==> src/rtl/mem_port_arbiter.sv <==
// ---------------------------------------------------------------------------
// mem_port_arbiter
//
// Shares one single-ported memory between the MEM-stage data access and the
// instruction fetch. Both requesters compete only in IDLE. A tie goes to the
// requester that was not granted last, which makes back-to-back ties
// alternate. Once a grant is made, the address, write enable and write data
// are registered and held until the memory acks. Neither side can pre-empt
// the other, and a request that drops mid-transaction does not abort it.
//
// States: IDLE -> D_BUSY -> D_DONE -> IDLE   (data access)
//         IDLE -> F_BUSY -> IDLE             (fetch)
//
// Optional feature (macro ARB_TIMEOUT_EN): a BUSY state that sees no ack for
// 15 cycles completes as if acked with read data 16'h0000 and sets err_o.
// err_o stays set until reset. Without the macro, BUSY waits forever and
// err_o is tied to 0.
//
// Ports
//   clk_i         in   rising-edge clock
//   rst_n         in   asynchronous active-low reset
//   MemRead_MEM   in   data load request from MEM stage
//   MemWrite_MEM  in   data store request from MEM stage (wins over read)
//   FUResult_MEM  in   16-bit data address
//   rtdata_MEM    in   16-bit store data
//   if_req_i      in   fetch request
//   if_addr_i     in   16-bit fetch address
//   mem_req_o     out  memory request, high while D_BUSY or F_BUSY
//   mem_we_o      out  memory write enable (registered at grant)
//   mem_addr_o    out  memory address (registered at grant)
//   mem_wdata_o   out  memory write data (registered at grant)
//   mem_ack_i     in   memory completion
//   mem_rdata_i   in   memory read data, valid with mem_ack_i
//   dmem_rdata_o  out  last completed load data
//   stall_mem_o   out  freezes pipeline registers up to EX/MEM
//   if_rdata_o    out  last completed fetch data
//   if_valid_o    out  one-cycle pulse after a fetch completes
//   if_stall_o    out  fetch stall
//   err_o         out  sticky timeout error
// ---------------------------------------------------------------------------
module mem_port_arbiter (
    input  logic        clk_i,
    input  logic        rst_n,
    input  logic        MemRead_MEM,
    input  logic        MemWrite_MEM,
    input  logic [15:0] FUResult_MEM,
    input  logic [15:0] rtdata_MEM,
    input  logic        if_req_i,
    input  logic [15:0] if_addr_i,
    output logic        mem_req_o,
    output logic        mem_we_o,
    output logic [15:0] mem_addr_o,
    output logic [15:0] mem_wdata_o,
    input  logic        mem_ack_i,
    input  logic [15:0] mem_rdata_i,
    output logic [15:0] dmem_rdata_o,
    output logic        stall_mem_o,
    output logic [15:0] if_rdata_o,
    output logic        if_valid_o,
    output logic        if_stall_o,
    output logic        err_o
);

    typedef enum logic [1:0] {
        StIdle  = 2'd0,
        StDBusy = 2'd1,
        StDDone = 2'd2,
        StFBusy = 2'd3
    } state_e;

    state_e      state;
    logic        last_grant_data;  // 0 = fetch granted last (reset value)
    logic        dreq;
    logic        grant_data;
    logic        grant_fetch;
    logic        ack_eff;          // real ack, or forced completion on timeout
    logic [15:0] rdata_eff;

    assign dreq = MemRead_MEM | MemWrite_MEM;

    // On a tie, grant the side that did not win last time.
    assign grant_data  = dreq & (~if_req_i | ~last_grant_data);
    assign grant_fetch = if_req_i & (~dreq | last_grant_data);

`ifdef ARB_TIMEOUT_EN
    logic [3:0] tmo_cnt;
    logic       tmo_hit;
    logic       err_q;

    // tmo_cnt counts the earlier ack-less BUSY cycles, so a value of 14
    // marks the 15th cycle without an ack.
    assign tmo_hit   = ~mem_ack_i & (tmo_cnt == 4'd14);
    assign ack_eff   = mem_ack_i | tmo_hit;
    assign rdata_eff = mem_ack_i ? mem_rdata_i : 16'h0000;
    assign err_o     = err_q;
`else
    assign ack_eff   = mem_ack_i;
    assign rdata_eff = mem_rdata_i;
    assign err_o     = 1'b0;
`endif

    assign mem_req_o   = (state == StDBusy) | (state == StFBusy);
    assign stall_mem_o = dreq & (state != StDDone);
    assign if_stall_o  = if_req_i & ~if_valid_o;

    always_ff @(posedge clk_i or negedge rst_n) begin
        if (!rst_n) begin
            state           <= StIdle;
            last_grant_data <= 1'b0;
            mem_we_o        <= 1'b0;
            mem_addr_o      <= 16'h0000;
            mem_wdata_o     <= 16'h0000;
            dmem_rdata_o    <= 16'h0000;
            if_rdata_o      <= 16'h0000;
            if_valid_o      <= 1'b0;
`ifdef ARB_TIMEOUT_EN
            tmo_cnt         <= 4'd0;
            err_q           <= 1'b0;
`endif
        end else begin
            if_valid_o <= 1'b0;
            case (state)
                StIdle: begin
                    // mem_ack_i is deliberately ignored here.
                    if (grant_data) begin
                        state           <= StDBusy;
                        last_grant_data <= 1'b1;
                        mem_addr_o      <= FUResult_MEM;
                        mem_we_o        <= MemWrite_MEM;
                        mem_wdata_o     <= rtdata_MEM;
`ifdef ARB_TIMEOUT_EN
                        tmo_cnt         <= 4'd0;
`endif
                    end else if (grant_fetch) begin
                        state           <= StFBusy;
                        last_grant_data <= 1'b0;
                        mem_addr_o      <= if_addr_i;
                        mem_we_o        <= 1'b0;
`ifdef ARB_TIMEOUT_EN
                        tmo_cnt         <= 4'd0;
`endif
                    end
                end
                StDBusy: begin
                    if (ack_eff) begin
                        if (!mem_we_o) begin
                            dmem_rdata_o <= rdata_eff;
                        end
                        state <= StDDone;
                    end
`ifdef ARB_TIMEOUT_EN
                    if (tmo_hit) begin
                        err_q <= 1'b1;
                    end else if (!mem_ack_i) begin
                        tmo_cnt <= tmo_cnt + 4'd1;
                    end
`endif
                end
                StDDone: begin
                    // One cycle with stall released so the pipeline advances.
                    state <= StIdle;
                end
                StFBusy: begin
                    if (ack_eff) begin
                        if_rdata_o <= rdata_eff;
                        if_valid_o <= 1'b1;
                        state      <= StIdle;
                    end
`ifdef ARB_TIMEOUT_EN
                    if (tmo_hit) begin
                        err_q <= 1'b1;
                    end else if (!mem_ack_i) begin
                        tmo_cnt <= tmo_cnt + 4'd1;
                    end
`endif
                end
                default: state <= StIdle;
            endcase
        end
    end

endmodule

==> config.mk <==
export PLATFORM = asap7
export DESIGN_NAME = mem_port_arbiter
export DESIGN_NICKNAME = d
export VERILOG_FILES = /design/src/rtl/mem_port_arbiter.sv
export SDC_FILE = /design/constraint.sdc
export NUM_CORES = 1
export LEC_CHECK = 0
export BUFFER_PORTS_ARGS = -buffer_cell BUFx2_ASAP7_75t_R
export CAP_MARGIN = 40
export CORE_ASPECT_RATIO = 0.5
export CORE_MARGIN = 3
export CORE_UTILIZATION = 29
export CORNER = BC
export DETAILED_ROUTE_END_ITERATION = 10
export SYNTH_ARGS = -nofsm -noshare
export SYNTH_HDL_FRONTEND = slang
export SYNTH_SLANG_ARGS = --single-unit
==> constraint.sdc <==
# times in ps, capacitances in fF
create_clock -name clk_i -period 178 [get_ports clk_i]
set_input_delay 8.9 -clock clk_i [delete_from_list [all_inputs] [get_ports clk_i]]
set_output_delay 8.9 -clock clk_i [all_outputs]
set_load 10 [all_outputs]
# [Yosys cells after proc, flatten, opt, wreduce, memory -nomap -nowiden]
# Cells that the tools add are included.
[totals] regBits=69 in_bits=70 output_inout_bits=70 word_cells=47
[op_classes] eq_ne=7 mux=12 n_bitwise=13 reduce_logical=7
[op_table] cell="16-bit 2-to-1 mux" n=2
[op_table] cell="2-bit 2-to-1 mux" n=4
[op_table] cell="2-bit case mux with 4 select lines" n=1
[op_table] cell="2-bit != test, second input constant" n=3
[op_table] cell="2-bit AND reduction" n=3
[op_table] cell="3-bit AND reduction" n=2
[op_table] cell="1-bit 2-to-1 mux" n=5
[op_table] cell="1-bit inverter" n=5
[op_table] cell="1-bit bitwise AND" n=4
[op_table] cell="2-bit == test, second input constant" n=2
[op_table] cell="1-bit bitwise OR" n=4
[op_table] cell="3-bit != test, second input constant" n=1
[op_table] cell="2-bit by 1-bit == test with 1-bit output, second input constant" n=1
[op_table] cell="2-bit logical NOT" n=1
[op_table] cell="2-bit nonzero test" n=1

# [Depth between registers and ports, before layout]
# Gate-level depths: netlist of run 1.
[depth] ltp_word=7 depth_mapped=6

# [Least setup slack after synthesis of run 1]
# Ideal clock, no wire load.
[synth_path] path_kind="register to register" start="register state[0]" end="register dmem_rdata_o[1]" arrival_time_ps=156.6 path_slack_ps=6.6 stages_incl_launch_ff=5 path_buffers=1 period_less_slack_ps=171.4 cell_sequence="DFFASRHQNx1 INVx4 AND4x2 BUFx3 OA21x2"
[synth_via] elab_chain_cells=2
[synth_rtl] item="start: declaration" line_no="71" rtl="state_e state;"
[synth_rtl] item="start signal: assignment" line_no="108" rtl="state <= StIdle;"
[synth_rtl] item="start signal: assignment" line_no="126" rtl="state <= StDBusy;"
[synth_rtl] item="start signal: assignment" line_no="135" rtl="state <= StFBusy;"
[synth_rtl] item="2-bit by 1-bit == test with 1-bit output" line_no="122" rtl="case (state)"
[synth_rtl] item="3-bit AND reduction (no line)"
[synth_rtl] item="end signal: assignment" line_no="147" rtl="dmem_rdata_o <= rdata_eff;"
[synth_rtl] item="end: declaration" line_no="56" rtl="output logic [15:0] dmem_rdata_o,"
# Every way passes these cells.
# A chain may end at the register's enable or synchronous reset.

# [Final worst setup path of run 1]
[layout_path] start="register state[0]" end="register mem_we_o"
[layout_via] elab_chain_cells=2
[layout_rtl] item="2-bit logical NOT" line_no="122"
[layout_rtl] item="2-bit AND reduction (no line)"
[layout_rtl] item="end signal: assignment" line_no="129" rtl="mem_we_o <= MemWrite_MEM;"
[layout_rtl] item="end: declaration" line_no="51" rtl="output logic mem_we_o,"
# Every way passes these cells.

==> flow_summary.ini, run 1 <==
[status]
status = finished clean

[clock_tree]
path_clk_slew_ps = 16
ctsResizeCount = 0
cts-buffers-inserted = 9
cts.htree.levels = 3
clockBufferDepth = 2
clock-root-buffer = BUFx4
clkSinkCount = 69
tritoncts = done
insertion_delay_ps = 46

[routing]
num_vias = 4144
drtPass1Iterations = 4
drt_iter0_markers = 50
postRouteAntennaNets = 0
viasPerCell = 5.555
wirelength_mm = 1.456
wl_per_cell_um = 1.952
drc_errors = 0

[timing]
setup_tns_ps = 0
fin_skew_ps = 2.611
min_period_ps = 172.1
finalHoldViolations = 0
report.final.slew_viol_count = 0
rsz0062_at_grt = no
tightestPinTransition_ps = 102.4
slew_headroom = 0.6801
max_freq_mhz = 5811
worst_hold_slack_ps = 1.381
fin_crit_sh = 0.9668
finalSetupViolations = 0

[yosys]
synth_top_area_cell = DFFASRHQNx1
ys_types = 24
yosys_register_bits = 69
synth_top_area_share = 0.5417
ys_seq_area_frac = 0.5417
synthTopCellsByArea = DFFASRHQNx1 (54%), OA21x2 (7.4%), AO21x1 (7.2%), NAND2x1 (6.3%), INVx1 (6.3%)
syn_inst = 340
syn-cell-area_um2 = 48.29
avgSynthCellArea_um2 = 0.1420
ys_warn_count = 1

[min_path]
holdPathEnd = mem_addr_o[6]
hp-class = in2reg
holdPathStages = 4
hp-start = if_addr_i[6]

[critical_path]
crit_chain = BUFx3 > NAND2x1 > AO21x1 > BUFx6f > AO21x1 > BUFx2 > OA21x2
cp.required_ps = 210
arrival_ps = 204
endpoint_kind = register
path_class = reg2reg
r2r-end = mem_we_o
critPathLaunchType = register
cp_max_fo = 34
r2r_slack_ps = 6
max_stage_delay_ps = 45
cp_common_cell = AO21x1
reg2reg_depth = 7
critical-path-slowest-cell = DFFASRHQNx1
r2r-start = state[0]

[floorplanning]
io_pins = 140
dieArea_um2 = 366.8
core_um2 = 157.2
initial_core_util = 0.3071
row_count = 32
die-height_um = 15.13
die_x_um = 24.25

[global_routing]
grt_overflow = 0
grt_pass1_vias = 4179
grt_max_degree = 53
grt_usage = 0.04767
grt_pass1_wl_mm = 2.176

[pwr]
leakagePower_nw = 35.76
ir_worst_vdd_mv = 9.590
power_density_nw_per_um2 = 58790

[placement]
dpl.hpwl_mm = 1.131
io_buffers = 138
gp_congestion = 0.5226

[finish]
postLayoutCoreUtil = 0.4682
diodes = 0
final_nets = 747
drive_gt1_frac = 0.5572
area_growth_pct = 52.45

[job]
drv_cap = 0
## worst max-delay path, delay by kind of cell, from the launching register on
kind,cells,cell delay [ps]
buffers and inverters,3,53
AO/OA/AOI/OAI,3,48
flip-flops,1,45
AND/OR/NAND/NOR,1,10
## cell usage after synthesis, drive strengths merged
cell / instances
DFFASRHQN: 69
NAND2: 35
OAI21: 2
TIELO: 1
INV: 73
AND2: 17
AO21: 50
OA21: 35
AO211: 1
OR3: 1
OA211: 17
OR2: 2
TIEHI: 1
AND4: 1
BUF: 17
OA22: 1
NOR2: 17
## metal layers
| metal | routed length [µm] | track usage | part of all wire | vias to the layer above |
|---|---|---|---|---|
| M1 | - | - | - | 1663 |
| M2 | 428 | 0.07560 | 0.29 | 2136 |
| M3 | 689 | 0.09703 | 0.47 | 228 |
| M4 | 125 | 0.02318 | 0.086 | 117 |
| M5 | 212 | 0.03933 | 0.15 | 0 |
| M6 | 0 | 0 | 0 | 0 |
| M7 | 0 | 0 | 0 | - |
## state kept, by name, summed over array words and instances, names as in the netlist
| name | count |
|---|---|
| if_rdata_o | 16 |
| dmem_rdata_o | 16 |
| if_valid_o | 1 |
| mem_wdata_o | 16 |
| last_grant_data | 1 |
| state | 2 |
| mem_we_o | 1 |
| mem_addr_o | 16 |
## through the flow
step / cells / power (mW) / setup slack, ps / instance area (µm²)
2_1_floorplan: 408 / 3.282 / 6.641 / 51.26
3_3_place_gp: 605 / 3.793 / 13.24 / 62.84
3_5_place_dp: 605 / 3.806 / 10.44 / 62.84
4_1_cts: 744 / 4.367 / 0.2072 / 73.45
5_1_grt: 746 / 4.482 / 1.057 / 73.61
6_report: 746 / 4.328 / 5.914 / 73.61
## cell usage in the layout, fill, tap and decap left out, drive strengths merged
cell,netlist,routed
BUF,17,288
INV,73,76
DFFASRHQN,69,69
TIEHI,1,69
AO21,50,50
OA21,35,35
NAND2,35,35
AND2,17,17
NOR2,17,17
OA211,17,17
OR2,2,2
OAI21,2,2
OR3,1,1
AND4,1,1
AO211,1,1
OA22,1,1
TIELO,1,1
## cells by family after synthesis
| kind of cell | Yosys count | share of synthesized area |
|---|---|---|
| DFF | 69 | 0.5417 |
| AOI/OAI and AO/OA | 106 | 0.2213 |
| and+or+nand+nor | 73 | 0.1332 |
| other | 2 | 0.001812 |
| buffers and inverters | 90 | 0.1021 |
## worst max path at each step
stage              from               to  cells after the start
2_1_floorplan  state[0]  dmem_rdata_o[1]                      4
3_3_place_gp   state[0]  dmem_rdata_o[1]                      5
3_5_place_dp   state[0]  dmem_rdata_o[7]                      5
4_1_cts        state[0]      stall_mem_o                      4
5_1_grt        state[0]         mem_we_o                      7
6_report       state[0]         mem_we_o                      7
## repair_timing
action	in CTS	in global routing
hold buffers	123	1
hold endpoints to repair	136	2
endpoints found under the setup margin	0	2
setup buffers	0	1
## layout make-up
cell class / instances / area, µm²
clock buffers: 13 / 1.414
multi-input cells: 179 / 17.12
tie cells: 70 / 3.062
well taps: 64 / 1.866
fillers: 874 / 83.62
inverters: 73 / 3.295
flip-flops and latches: 69 / 26.16
repair buffers: 275 / 20.47
clock inverters: 3 / 0.2333
## power by group
part / leakage (nW) / total, mW / internal, mW / switching (mW)
Clock: 1.24 / 0.401 / 0.194 / 0.207
Combinational: 26.4 / 2.72 / 1.03 / 1.69
Sequential: 8.17 / 1.21 / 1.02 / 0.184
(Power assumes the default switching activity.)
==> run 2, diff against run 1 <==
--- a/config.mk
+++ b/config.mk
@@ -9,9 +9,10 @@
 export CAP_MARGIN = 40
 export CORE_ASPECT_RATIO = 0.5
 export CORE_MARGIN = 3
-export CORE_UTILIZATION = 29
+export CORE_UTILIZATION = 51
 export CORNER = BC
 export DETAILED_ROUTE_END_ITERATION = 10
+export PLACE_DENSITY = 0.82
 export SYNTH_ARGS = -nofsm -noshare
 export SYNTH_HDL_FRONTEND = slang
 export SYNTH_SLANG_ARGS = --single-unit
==> flow_summary.ini, run 2 (synthesis gave the netlist of run 1 again) <==
[status]
status = finished clean

[job]
drv_cap = 0

[finish]
final_cell_mix = BUFx2 (273), INVx1 (69), DFFASRHQNx1 (69), TIEHIx1 (69), AO21x1 (40)
diodes = 0
drive_gt1_frac = 0.5636
final_nets = 757
fin_cells = 740
layout_commonest_cell = BUFx2
area_growth_pct = 52.84
fillers = 404

[critical_path]
path_class = reg2reg
critPathTopFamily = flip-flops
r2r_slack_ps = 3
endpoint_kind = register
crit_chain = INVx4 > AND4x2 > BUFx6f > NOR2x1 > AO21x1 > BUFx2
cp_max_fo = 21
cp.required_ps = 222
reg2reg_depth = 6
r2r-end = dmem_rdata_o[0]
r2r-start = state[0]
critPathLaunchType = register
cp.buffers_inverters = 3
critical-path-slowest-cell = DFFASRHQNx1
max_stage_delay_ps = 62
arrival_ps = 219

[timing]
max_freq_mhz = 5726
fin_crit_sh = 0.9811
min_period_ps = 174.6
rsz0062_at_grt = no
report.final.slew_viol_count = 0
setup_ws_ps = 3.359
slew_headroom = 0.7446
setup_tns_ps = 0
finalHoldViolations = 0
tightestPinTransition_ps = 81.73
fin_skew_ps = 3.504
finalSetupViolations = 0

[pwr]
power_density_nw_per_um2 = 57840
swShare = 0.4939
p_comb_frac = 0.617
p_seq_frac = 0.288
p_int_mw = 2.160
power.total_mw = 4.269
p_sw_mw = 2.108
ir_worst_vdd_mv = 13.31
clkPwrFrac = 0.095
leakagePower_nw = 35.98

[routing]
num_vias = 4398
postRouteAntennaNets = 0
drc_errors = 0
viasPerCell = 5.943
wl_per_cell_um = 2.059
wirelength_mm = 1.524
drt_iter0_markers = 116
drtPass1Iterations = 4

[floorplanning]
row_count = 24
core_um2 = 88.88
initial_core_util = 0.5433
io_pins = 140
die-height_um = 12.88
die_x_um = 19.76
dieArea_um2 = 254.5

[clock_tree]
clkSinkCount = 69
cts-buffers-inserted = 9
path_clk_slew_ps = 17
ctsResizeCount = 0
cts.htree.levels = 3
clock-root-buffer = BUFx4
clockBufferDepth = 2
tritoncts = done
insertion_delay_ps = 48

[global_routing]
grt_pass1_wl_mm = 2.274
grt_usage = 0.07164
grt_max_degree = 43
grt_overflow = 0
grt_pass1_vias = 4274

[placement]
io_buffers = 138
gp_congestion = 0.5461
dpl.hpwl_mm = 1.070
post-place-ws_ps = 10.56
placed_cells = 589

[min_path]
hp-start = if_addr_i[2]
holdPathStages = 4
hp-class = in2reg
holdPathEnd = mem_addr_o[2]
==> run 2: changes by cell type in the layout (fill, tap and decap cells not counted), sizes merged <==
| cell | delta |
|---|---|
| BUF | +8 |
| INV | +2 |
==> run 2: cell type report <==
cell class / count / area, µm² / share of cell area
flip-flops and latches: 69 / 26.16 / 0.3544
repair buffers: 285 / 21.14 / 0.2864
multi-input cells: 179 / 17.12 / 0.2319
inverters: 73 / 3.295 / 0.04465
tie cells: 70 / 3.062 / 0.04149
well taps: 48 / 1.400 / 0.01896
clock buffers: 11 / 1.225 / 0.01659
clock inverters: 5 / 0.4082 / 0.005531
==> run 2: how the worst max path moves through the flow <==
| stage | start | end | slack, ps | depth (start not counted) |
|---|---|---|---|---|
| after global routing | state[0] | stall_mem_o | 0.6 | 3 |
| after detailed placement | state[0] | if_rdata_o[9] | 11 | 4 |
| after CTS | state[0] | stall_mem_o | 1 | 3 |
| final | state[0] | dmem_rdata_o[0] | 3 | 6 |
| after global placement | state[0] | if_rdata_o[15] | 12 | 4 |
| after floorplan | state[0] | dmem_rdata_o[1] | 7 | 4 |
==> run 2: per-stage QoR <==
stage	area, µm²	hold slack [ps]	util
floorplan	51.26	-8.004	-
global placement	62.31	14.43	0.7011
detailed placement	62.31	14.60	0.7011
CTS	72.84	-2.414	0.8196
global route	73.80	0.1397	0.8304
finish	73.80	0.8860	0.8304
==> run 2: worst reg2reg max path, stage by stage, from the launching register on <==
cell	delay, ps
DFFASRHQNx1	62
INVx4	11
AND4x2	30
BUFx6f	19
NOR2x1	19
AO21x1	17
BUFx2	14
==> run 2: timing repair <==
action / in CTS / in global routing
endpoints found under the hold margin: 95 / 12
hold buffers: 122 / 12
setup buffers: 0 / 1
endpoints found under the setup margin: 0 / 3
==> run 2: power by group through the flow <==
stage | Sequential [mW] | Combinational (mW) | Clock (mW)
6_report | 1.23 | 2.63 | 0.406
5_1_grt | 1.24 | 2.72 | 0.423
4_1_cts | 1.23 | 2.62 | 0.407
3_5_place_dp | 1.24 | 2.54 | 0
3_3_place_gp | 1.24 | 2.52 | 0
2_1_floorplan | 1.22 | 2.06 | 0
==> run 2: layer usage <==
metal  GRT usage  wire length [µm]
M2        0.1114               408
M3        0.1429               723
M4       0.04421               210
M5       0.05567               182
M6             0                 0
M7             0                 0
==> run 3, diff against run 2 <==
--- a/config.mk
+++ b/config.mk
@@ -9,10 +9,10 @@
 export CAP_MARGIN = 40
 export CORE_ASPECT_RATIO = 0.5
 export CORE_MARGIN = 3
-export CORE_UTILIZATION = 51
+export CORE_UTILIZATION = 55
 export CORNER = BC
 export DETAILED_ROUTE_END_ITERATION = 10
-export PLACE_DENSITY = 0.82
+export PLACE_DENSITY = 0.87
 export SYNTH_ARGS = -nofsm -noshare
 export SYNTH_HDL_FRONTEND = slang
 export SYNTH_SLANG_ARGS = --single-unit
==> constraint.sdc (replaced) <==
# times in ps, capacitances in fF
create_clock -name clk_i -period 210 [get_ports clk_i]
set_input_delay 10.5 -clock clk_i [delete_from_list [all_inputs] [get_ports clk_i]]
set_output_delay 10.5 -clock clk_i [all_outputs]
set_load 10 [all_outputs]
==> flow_summary.ini, run 3 (synthesis gave the netlist of run 1 again) <==
[clock_tree]
path_clk_slew_ps = 20
clock-root-buffer = BUFx4
insertion_delay_ps = 47
clkSinkCount = 69
ctsResizeCount = 0
cts.htree.levels = 3
tritoncts = done
cts-buffers-inserted = 9
clockBufferDepth = 2

[timing]
slew_headroom = 0.6719
finalSetupViolations = 0
fin_crit_sh = 0.9505
report.final.slew_viol_count = 0
worst_hold_slack_ps = -3.945
rsz0062_at_grt = no
tightestPinTransition_ps = 105.0
max_freq_mhz = 5010
setup_tns_ps = 0
min_period_ps = 199.6
finalHoldViolations = 4
fin_skew_ps = 2.894

[placement]
gp_congestion = 0.5239
io_buffers = 138
postPlaceCellArea_um2 = 61.82
dpl.hpwl_mm = 1.063

[floorplanning]
dieArea_um2 = 243.1
die_x_um = 19.25
die-height_um = 12.63
row_count = 23
io_pins = 140
core_um2 = 81.82
initial_core_util = 0.5902

[routing]
drc_errors = 0
postRouteAntennaNets = 0
wl_per_cell_um = 2.202
num_vias = 4443
drt_iter0_markers = 65
viasPerCell = 6.111
wirelength_mm = 1.601
drtPass1Iterations = 3

[finish]
multi_input_area_um2 = 17.12
final_cell_mix = BUFx2 (267), INVx1 (69), DFFASRHQNx1 (69), TIEHIx1 (69), AO21x1 (40)
postLayoutCoreUtil = 0.8956
area_growth_pct = 51.75
diodes = 0
seq_area_um2 = 26.16
final_nets = 746
fin_area_um2 = 73.28
fillers = 311
drive_gt1_frac = 0.5565
layout_commonest_cell = BUFx2

[critical_path]
endpoint_kind = register
critPathLaunchType = register
cp_max_fo = 11
arrival_ps = 234
cp.required_ps = 244
r2r_slack_ps = 10
crit_chain = NAND2x1 > AO211x2 > BUFx3 > NAND2x1 > OA21x2 > BUFx2
r2r-start = state[0]
path_class = reg2reg
max_stage_delay_ps = 66
cp-endpoint = mem_wdata_o[14]
cp_common_cell = NAND2x1
reg2reg_depth = 6
critical-path-slowest-cell = DFFASRHQNx1
critPathLaunch = state[0]
r2r-end = mem_wdata_o[14]

[pwr]
ir_worst_vdd_mv = 24.91
leakagePower_nw = 35.69
power_density_nw_per_um2 = 51580

[global_routing]
grt_overflow = 0
grt_max_degree = 40
grt_pass1_vias = 4301
grt_usage = 0.07743
grt_pass1_wl_mm = 2.336

[status]
violations = negative hold slack
status = complete, but fails checks

[min_path]
hp-class = in2async

[job]
drv_cap = 0
## run 3: worst max-delay path: cells and delay by family, from the launching register on
family | cells | cell delay (ps)
AND/OR/NAND/NOR | 2 | 27
AO/OA/AOI/OAI | 2 | 49
buffers and inverters | 2 | 41
flip-flops | 1 | 66
## run 3: report_power, final
part / internal (mW) / total (mW) / leakage, nW / switching [mW]
combinational: 0.892 / 2.35 / 26.0 / 1.46
clock: 0.183 / 0.381 / 1.50 / 0.198
sequential: 0.866 / 1.04 / 8.17 / 0.179
total: 1.94 / 3.78 / 35.7 / 1.84
## run 3: layout make-up
cell class | count | area share
clock buffers | 11 | 0.01890
clock inverters | 5 | 0.009152
inverters | 73 | 0.04497
multi-input cells | 179 | 0.2336
flip-flops and latches | 69 | 0.3569
well taps | 46 | 0.01830
tie cells | 70 | 0.04178
repair buffers | 274 | 0.2764
## run 3: layer usage
layer / share of wire / up-vias / track usage / wire length, µm
M3: 0.50 / 375 / 0.1631 / 805
M6: 0 / 0 / 0 / 0
M2: 0.26 / 2283 / 0.1206 / 415
M7: 0 / - / 0 / 0
M5: 0.10 / 0 / 0.05257 / 166
M4: 0.13 / 124 / 0.04346 / 214
M1: - / 1661 / - / -
## run 3: what timing repair did
action,in CTS,in global routing
hold buffers,120,9
setup buffers,0,0
hold endpoints to repair,97,9
## run 3: how the worst min path moves through the flow
stage	startpoint	end	depth (start not counted)
6_report	rst_n	mem_wdata_o[5]	4
3_5_place_dp	mem_rdata_i[3]	if_rdata_o[3]	2
5_1_grt	if_addr_i[11]	mem_addr_o[11]	4
3_3_place_gp	mem_rdata_i[12]	if_rdata_o[12]	2
4_1_cts	if_addr_i[1]	mem_addr_o[1]	3
2_1_floorplan	rst_n	dmem_rdata_o[0]	0
## run 3: stage by stage
step                      hold slack, ps  std cells  worst slack, ps  total power, mW
after floorplan                   -6.404        408            38.64            2.782
after global placement             26.65        582            35.47            3.178
after detailed placement           26.78        582            33.65            3.202
after CTS                         -9.759        718            17.84            3.756
after global routing             0.05800        727            5.947            3.882
final                             -3.945        727            10.39            3.780
